## config.mk

```make
export PLATFORM = ihp-sg13g2
export DESIGN_NAME = simon_encrypt_core
export DESIGN_NICKNAME = d
export VERILOG_FILES = /design/src/rtl/simon_pkg.sv /design/src/rtl/simon_round.sv /design/src/rtl/simon_encrypt_core.sv
export SDC_FILE = /design/constraint.sdc
export NUM_CORES = 1
export LEC_CHECK = 0
export ABC_AREA = 1
export BUFFER_PORTS_ARGS = -buffer_cell sg13g2_buf_1
export CAP_MARGIN = 0
export CORE_UTILIZATION = 50
export CTS_BUF_LIST = sg13g2_buf_4
export CTS_CLUSTER_SIZE = 7
export DETAILED_ROUTE_END_ITERATION = 10
export PLACE_DENSITY = 0.86
export SETUP_SLACK_MARGIN = 0.02
export SYNTH_ARGS = -nofsm -noshare
export SYNTH_HDL_FRONTEND = slang
export SYNTH_HIERARCHICAL = 1
export SYNTH_SLANG_ARGS = --single-unit
```

## constraint.sdc

```tcl
create_clock -name clk -period 4.98 [get_ports clk]
set_clock_uncertainty 0.15 [all_clocks]
set_input_delay 0.747 -clock clk [delete_from_list [all_inputs] [get_ports clk]]
set_output_delay 0.747 -clock clk [all_outputs]
set_load 0.02 [all_outputs]
```

## src/rtl/simon_pkg.sv

```systemverilog
// Shared definitions for the SIMON block cipher cores.
// Holds the default word size / key-word count / round count, the FSM
// state type, the 62-bit z constant sequence used by the key schedule
// (bit 61 is the first element of the sequence), and the round function f().
// f() is written over a 64-bit container with the live width passed in,
// so a single function serves every word size up to 64 bits.
package simon_pkg;

    localparam int N_DEF = 16;
    localparam int M_DEF = 4;
    localparam int T_DEF = 32;

    // z0 sequence, first element in the MSB.
    localparam logic [61:0] Z_SEQ =
        62'b11111010_00100101_01100001_11001101_11110100_01001010_11000011_100110;

    typedef enum logic [1:0] {
        ST_IDLE = 2'd0,
        ST_RUN  = 2'd1,
        ST_DONE = 2'd2
    } state_e;

    // Wrap index (i - s) into the range [0, n).
    function automatic logic [5:0] rot_idx(input int i, input int s, input int n);
        int r;
        r = ((i - s) % n + n) % n;
        return 6'(r);
    endfunction

    // Bit i of f(x) = (rotl1(x) & rotl8(x)) ^ rotl2(x), rotations modulo n.
    function automatic logic simon_f_bit(input logic [63:0] x, input int n, input int i);
        logic b;
        if (i < n) begin
            b = (x[rot_idx(i, 1, n)] & x[rot_idx(i, 8, n)]) ^ x[rot_idx(i, 2, n)];
        end else begin
            b = 1'b0;
        end
        return b;
    endfunction

    // Full f(x) for an n-bit word held in the low bits of a 64-bit container.
    function automatic logic [63:0] simon_f(input logic [63:0] x, input int n);
        logic [63:0] r;
        r = 64'd0;
        for (int i = 0; i < 64; i++) begin
            r[i] = simon_f_bit(x, n, i);
        end
        return r;
    endfunction

endpackage

```

## src/rtl/simon_round.sv

```systemverilog
// One combinational SIMON Feistel round.
// Ports: x, y  - current state words (N bits each)
//        k     - round key (N bits)
//        x_next, y_next - state after the round:
//        x_next = y ^ f(x) ^ k, y_next = x
module simon_round
    import simon_pkg::*;
#(
    parameter int N = N_DEF
) (
    input  logic [N-1:0] x,
    input  logic [N-1:0] y,
    input  logic [N-1:0] k,
    output logic [N-1:0] x_next,
    output logic [N-1:0] y_next
);

    logic [63:0]  x_ext_s;
    logic [N-1:0] f_s;

    assign x_ext_s = 64'(x);

    for (genvar i = 0; i < N; i++) begin : g_f
        assign f_s[i] = simon_f_bit(x_ext_s, N, i);
    end

    assign x_next = y ^ f_s ^ k;
    assign y_next = x;

endmodule

```

## src/rtl/simon_encrypt_core.sv

```systemverilog
// Iterative SIMON encrypt/decrypt core, one round per clock.
// Ports: clk, nReset (async, active-low)
//        keys_valid/keys     - expanded round keys, keys[0] first encrypt key
//        in_valid/in_ready   - request handshake carrying pt and decrypt
//        out_valid/out_ready - result handshake carrying ct
//        busy                - high while rounds are being executed
// Decryption reuses the encrypt datapath: the input words are swapped,
// the round keys are applied in reverse order, and the result is swapped
// back. ct/out_valid/busy are registered and only non-zero in DONE/RUN.
module simon_encrypt_core
    import simon_pkg::*;
#(
    parameter int N = N_DEF,
    parameter int M = M_DEF,
    parameter int T = T_DEF
) (
    input  logic           clk,
    input  logic           nReset,
    input  logic           keys_valid,
    input  logic [N-1:0]   keys [T-1:0],
    input  logic           in_valid,
    output logic           in_ready,
    input  logic           decrypt,
    input  logic [2*N-1:0] pt,
    output logic           out_valid,
    input  logic           out_ready,
    output logic [2*N-1:0] ct,
    output logic           busy
);

    localparam int             RCW     = $clog2(T);
    localparam logic [RCW-1:0] RC_LAST = RCW'(T - 1);
    localparam logic [RCW-1:0] RC_ONE  = RCW'(1);

    // M is only carried for schedule compatibility; reject nonsense values.
    if (M < 2 || M > 4) begin : g_m_range
        $error("simon_encrypt_core: M must be 2..4");
    end

    state_e         state_r;
    state_e         state_next_s;
    logic [RCW-1:0] rc_r;
    logic [N-1:0]   x_r;
    logic [N-1:0]   y_r;
    logic           mode_r;

    logic           accept_s;
    logic           round_s;
    logic           last_round_s;
    logic [RCW-1:0] key_idx_s;
    logic [N-1:0]   k_s;
    logic [N-1:0]   x_rnd_s;
    logic [N-1:0]   y_rnd_s;

    logic [2*N-1:0] ct_r;
    logic [2*N-1:0] ct_next_s;
    logic           out_valid_r;
    logic           out_valid_next_s;
    logic           busy_r;
    logic           busy_next_s;

    assign in_ready     = (state_r == ST_IDLE) && keys_valid;
    assign accept_s     = in_valid && in_ready;
    // A round only happens while keys stay valid; otherwise RUN aborts.
    assign round_s      = (state_r == ST_RUN) && keys_valid;
    assign last_round_s = round_s && (rc_r == RC_LAST);
    assign key_idx_s    = mode_r ? (RC_LAST - rc_r) : rc_r;
    assign k_s          = keys[key_idx_s];

    simon_round #(
        .N (N)
    ) u_round (
        .x      (x_r),
        .y      (y_r),
        .k      (k_s),
        .x_next (x_rnd_s),
        .y_next (y_rnd_s)
    );

    // FSM state register.
    always_ff @(posedge clk or negedge nReset) begin
        if (!nReset) begin
            state_r <= ST_IDLE;
        end else begin
            state_r <= state_next_s;
        end
    end

    // FSM next-state logic.
    always_comb begin
        state_next_s = state_r;
        case (state_r)
            ST_IDLE: begin
                if (accept_s) begin
                    state_next_s = ST_RUN;
                end else begin
                    state_next_s = ST_IDLE;
                end
            end
            ST_RUN: begin
                if (!keys_valid) begin
                    state_next_s = ST_IDLE;
                end else if (last_round_s) begin
                    state_next_s = ST_DONE;
                end else begin
                    state_next_s = ST_RUN;
                end
            end
            ST_DONE: begin
                if (out_ready) begin
                    state_next_s = ST_IDLE;
                end else begin
                    state_next_s = ST_DONE;
                end
            end
            default: begin
                state_next_s = ST_IDLE;
            end
        endcase
    end

    // FSM output logic: next values of the registered outputs.
    always_comb begin
        ct_next_s        = {(2*N){1'b0}};
        out_valid_next_s = 1'b0;
        busy_next_s      = (state_next_s == ST_RUN);
        if (state_next_s == ST_DONE) begin
            out_valid_next_s = 1'b1;
            if (state_r == ST_RUN) begin
                // Decrypt ran on swapped words, so swap the result back.
                ct_next_s = mode_r ? {y_rnd_s, x_rnd_s} : {x_rnd_s, y_rnd_s};
            end else begin
                ct_next_s = ct_r;
            end
        end else begin
            ct_next_s        = {(2*N){1'b0}};
            out_valid_next_s = 1'b0;
        end
    end

    // Registered outputs.
    always_ff @(posedge clk or negedge nReset) begin
        if (!nReset) begin
            ct_r        <= {(2*N){1'b0}};
            out_valid_r <= 1'b0;
            busy_r      <= 1'b0;
        end else begin
            ct_r        <= ct_next_s;
            out_valid_r <= out_valid_next_s;
            busy_r      <= busy_next_s;
        end
    end

    // Datapath: capture on accept, one round per edge while running.
    always_ff @(posedge clk or negedge nReset) begin
        if (!nReset) begin
            x_r    <= {N{1'b0}};
            y_r    <= {N{1'b0}};
            rc_r   <= {RCW{1'b0}};
            mode_r <= 1'b0;
        end else if (accept_s) begin
            if (decrypt) begin
                x_r <= pt[N-1:0];
                y_r <= pt[2*N-1:N];
            end else begin
                x_r <= pt[2*N-1:N];
                y_r <= pt[N-1:0];
            end
            mode_r <= decrypt;
            rc_r   <= {RCW{1'b0}};
        end else if (round_s) begin
            x_r  <= x_rnd_s;
            y_r  <= y_rnd_s;
            rc_r <= last_round_s ? {RCW{1'b0}} : (rc_r + RC_ONE);
        end else begin
            x_r    <= x_r;
            y_r    <= y_r;
            rc_r   <= rc_r;
            mode_r <= mode_r;
        end
    end

    assign ct        = ct_r;
    assign out_valid = out_valid_r;
    assign busy      = busy_r;

endmodule

```

* Word level (Yosys, flattened, before mapping)
Cells that the tools add are included.
Storage, ports and cells: bits in registers 74, latch bits 0, memory bits (writable) 0, ROM bits 0, output and inout port bits 35, memories kept 0
Operators by class: $add $sub $neg 2, $mul 0, divide/modulo/power cells 0, order comparisons 1, eq/ne operators 6, shifts and indexed selects 0, multiplexer cells 21, bitwise operators 34, reductions and logical operators 6
Operator list (count):
- 16-bit 2-to-1 mux | 7
- 32-bit 2-to-1 mux | 3
- 16-bit binary-select mux with 5-bit select | 1
- 16-bit XOR | 2
- 5-bit 2-to-1 mux | 4
- 1-bit AND | 16
- 1-bit XOR | 16
- 5-bit by 6-bit less-than comparator with 1-bit output (second input constant) | 1
- 2-bit 2-to-1 mux | 3
- 2-bit one-hot mux with 3 select lines | 1
- 5-bit by 1-bit adder with 5-bit output (second input constant) | 1
- 5-bit equality test (second input constant) | 1
- 5-bit subtractor (first input constant) | 1
- 2-bit by 1-bit equality test with 1-bit output (second input constant) | 2
- 2-bit equality test (second input constant) | 2
- 1-bit logical AND | 4
- 2-bit logical NOT | 1
- 1-bit 2-to-1 mux | 2
- 2-bit by 1-bit inequality test with 1-bit output (second input constant) | 1
- 2-bit nonzero test | 1

* Depth between registers and ports, before layout
word-level depth 8, mapped depth 24, mapped depth without buffers 20

* Cells and area by module
The synthesis kept the hierarchy.
By module, submodules not included:
- simon_encrypt_core | instances 1, cells an instance 1819, area an instance 19735.2 sq um, seq. area each 3527.2 sq um
- simon_round | instances 1, cells an instance 146, area an instance 1284.6 sq um, seq. area each 0.0 sq um

* Worst setup path after synthesis
No wires, ideal clock.
path type input-to-output, start point in keys_valid, end point out in_ready, arrival time 1.048 ns, data required time 4.083 ns, slack 3.035 ns, stages 2, path buffers 0, cell sequence inv_1 -> nor3_1
Between the ends: longest elaborated chain between the ends 1
RTL lines:
- from (decl) | RTL line simon_encrypt_core.sv:19 | input logic keys_valid,
- 1-bit logical AND | RTL line simon_encrypt_core.sv:62 | assign in_ready = (state_r == ST_IDLE) && keys_valid;
- to (decl) | RTL line simon_encrypt_core.sv:22 | output logic in_ready,
Every way passes these cells.

* Worst setup path in the final report
start point reg mode_r, end point reg ct_r[22] (netlist: ct[22])
Between the ends: longest elaborated chain between the ends 7
RTL lines:
- from (decl) | RTL line simon_encrypt_core.sv:45 | logic mode_r;
- from (signal assigned) | RTL line simon_encrypt_core.sv:169 | mode_r <= decrypt;
- from (signal assigned) | RTL line simon_encrypt_core.sv:179 | mode_r <= mode_r;
- 5-bit 2-to-1 mux | RTL line simon_encrypt_core.sv:67 | assign key_idx_s = mode_r ? (RC_LAST - rc_r) : rc_r;
- 16-bit binary-select mux with 5-bit select | RTL line simon_encrypt_core.sv:68 | assign k_s = keys[key_idx_s];
- 16-bit 2-to-1 mux (implied by the code) | RTL line simon_encrypt_core.sv:68
- net k_s[6] | RTL line simon_encrypt_core.sv:51 | logic [N-1:0] k_s;
- 16-bit XOR | RTL line simon_round.sv:27 | assign x_next = y ^ f_s ^ k;
- net x_rnd_s[6] | RTL line simon_encrypt_core.sv:52 | logic [N-1:0] x_rnd_s;
- 32-bit 2-to-1 mux | RTL line simon_encrypt_core.sv:131 | ct_next_s = mode_r ? {y_rnd_s, x_rnd_s} : {x_rnd_s, y_rnd_s};
- 32-bit 2-to-1 mux | RTL line simon_encrypt_core.sv:129 | if (state_r == ST_RUN) begin
- 32-bit 2-to-1 mux | RTL line simon_encrypt_core.sv:127 | if (state_next_s == ST_DONE) begin
- to (signal assigned) | RTL line simon_encrypt_core.sv:144 | ct_r <= {(2*N){1'b0}};
- to (signal assigned) | RTL line simon_encrypt_core.sv:148 | ct_r <= ct_next_s;
- to (decl) | RTL line simon_encrypt_core.sv:55 | logic [2*N-1:0] ct_r;
The timed path passes the listed nets, and every way through them passes these cells. The select of a mux whose other input is x is not followed. A chain may end at the register's enable or synchronous reset.

==> reports/results.ini <==
[outcome]
violations = fanout limit
status = finished with violations

[floorplan]
rows = 53
start_util = 0.513
ios = 585
die_area_um2 = 57600
core_area_um2 = 41000
tap-cell-count = 0
die_w_um = 240
dieHeight_um = 240

[clock_network]
clk_pin_slew_ns = 0.04
numCtsBuffers = 17
clkSinkCount = 72
clockBufferDepth = 2
root_buffer = buf_4
cts_resized = 0
cts_tree = built
clk_latency_ns = 0.30
clock_tree.htree_level_count = 4
cts_hold_buf = 0
cts_setup_buffers = 0

[setup_path]
slowest_delay_ns = 0.34
crit_path_frequent_cell = buf_1
crit_chain = inv_8 > nand2_2 > buf_1 > buf_1 > buf_1 > buf_1 > buf_1 > buf_1 > buf_1 > nand3b_1 > nand3_1 > nand3_1 > nand3_1 > nand2_1 > nand2_1 > nand2_1 > xnor2_1 > nand3_1 > nand2_1 > nand2_1 > o21ai_1 > nand3_1 > o21ai_1
critPathLaunchType = flip-flop
r2r_cells = 23
crit_type = flip-flop to flip-flop
path_max_fanout = 8
slowest_stage = dfrbpq_1
arrival_ns = 3.18
worstSetupEndpointType = flip-flop
required_ns = 4.99

[hold_path]
min_path_cells = 2
hold_path_class = flip-flop to flip-flop

[route]
wire_per_inst_um = 30.8
drtIter0Drc = 1937
route.detailed.drc = 0
vias_per_cell = 6.35
vias = 16866
first_pass_iters = 5
routed_wl_um = 81900
ant_nets = 0

[grt]
antenna_found_initial = 0
overflow = 0
grt_max_degree = 17
grt_pass1_vias = 15745
track_usage = 0.181
grt_pass1_wl_um = 118000

[timing]
min_period_ns = 3.17
fmax_ghz = 0.315
final_max_slew_viol_count = 0
drv_fanout = 1
hold_viol = 0
tns_ns = 0
grt_setup_unrepaired = no
worstMarginPinSlew_ns = 0.413
max-slew-margin-rel = 0.835
setup_viol_count_final = 0
finalHoldWorstSlack_ns = 0.153
period_share = 0.637

[finish]
layout_commonest_cell = buf_1
nNetsFinal = 3198
num_antenna_cells = 0
area_growth_pct = 18.1
fin_cells = 2654
fillers = 2373
regArea_um2 = 3530
drive_gt1_frac = 0.0192
multi_input_area_um2 = 13900
final_cell_mix = buf_1 (854), nand3_1 (641), nand2_1 (407)

[yosys]
syn_area_per_cell_um2 = 10.7
yosysSeqAreaShare = 0.168
synth_cell_type_count = 23
synth_cells = 1965
yosysWarningCount = 4
synth_seq_cells = 72
syn_nets = 2515
synthesis.area_um2 = 21000

[power]
p_total_mw = 4.89
p_per_area_nw_per_um2 = 197
leakage_nw = 1110
peakVddDrop_mv = 8.14

[job]
drv_cap = 0

[place]
numPortBuffers = 584
place_congestion = 0.681
hpwl_um = 72100
dp.cells = 2629

cells by family (layout without fill, tap and decap cells):
logic type | count (synthesis) | in the layout | share of synthesized area
simple gates | 1417 | 1417 | 0.603
flops | 72 | 72 | 0.168
compound gates | 101 | 101 | 0.0436
xor+xnor | 21 | 21 | 0.0145
buf+inv | 354 | 1043 | 0.171
worst max-delay path: cells and delay by family (launching register included):
| family | cells | cell delay [ns] |
|---|---|---|
| buffers and inverters | 8 | 1.24 |
| AND/OR/NAND/NOR | 12 | 1.08 |
| flip-flops | 1 | 0.34 |
| XOR/XNOR | 1 | 0.12 |
| AO/OA/AOI/OAI | 2 | 0.11 |
per-layer routing:
metal,routed length (µm),global-route usage
Metal2,35800,0.425
Metal3,36300,0.281
Metal4,9030,0.0334
Metal5,752,0.00481
final cells by class:
class                      count  area share
multi-input combinational   1539       0.559
timing repair buffer         854       0.250
sequential                    72       0.142
inverter                     164      0.0372
clock buffer                  17     0.00994
clock inverter                 8     0.00175
power by group:
group          internal [mW]  switching (mW)
Sequential             0.938          0.0716
Combinational           1.26            2.34
Clock                  0.129           0.145
Total                   2.33            2.56
state kept, by name, summed over array words and instances (netlist names):
signal and cells:
out_valid 1, x_r 16, ct 32, busy 1, mode_r 1, y_r 16
rc_r 5
cells in the mapped netlist:
library cell | count | share of area
buf_2 | 67 | 0.029
buf_1 | 47 | 0.016
xnor2_1 | 17 | 0.012
nand3b_1 | 128 | 0.077
nand2_2 | 6 | 0.0031
o21ai_1 | 99 | 0.043
inv_2 | 4 | 0.0014
buf_8 | 35 | 0.039
dfrbpq_1 | 72 | 0.17
nand3_1 | 641 | 0.28
xor2_1 | 4 | 0.0028
inv_8 | 1 | 0.00086
inv_1 | 157 | 0.041
nand2b_1 | 185 | 0.080
nor3_1 | 3 | 0.0013
a21oi_1 | 2 | 0.00086
buf_4 | 31 | 0.021
nor2_1 | 24 | 0.0083
and3_1 | 2 | 0.0012
nand2b_2 | 21 | 0.015
buf_16 | 10 | 0.022
nand2_1 | 407 | 0.14
inv_4 | 2 | 0.0010
worst paths after layout:
path                                         start            endpoint  slack, ns
worst max register to register  mode_r$_DFFE_PN0P_  ct[22]$_DFFE_PN0P_       1.81
min in group asynchronous                   nReset  ct[28]$_DFFE_PN0P_       0.63
max in group asynchronous                   nReset  ct[27]$_DFFE_PN0P_       3.19
worst min register to register   ct[1]$_DFFE_PN0P_   ct[1]$_DFFE_PN0P_       0.15
worst min-delay path             ct[1]$_DFFE_PN0P_   ct[1]$_DFFE_PN0P_       0.15
worst max-delay path            mode_r$_DFFE_PN0P_  ct[22]$_DFFE_PN0P_       1.81
through the flow:
step                      instance area, µm²  setup slack, ns   util
after floorplan                        21000             3.03      -
after global placement                 24500             2.03  0.599
after detailed placement               24500             1.91  0.599
after CTS                              24800             1.89  0.606
after global routing                   24800             1.54  0.606
final                                  24800             1.81  0.606
No activity file was read; power rests on OpenSTA's default activity.
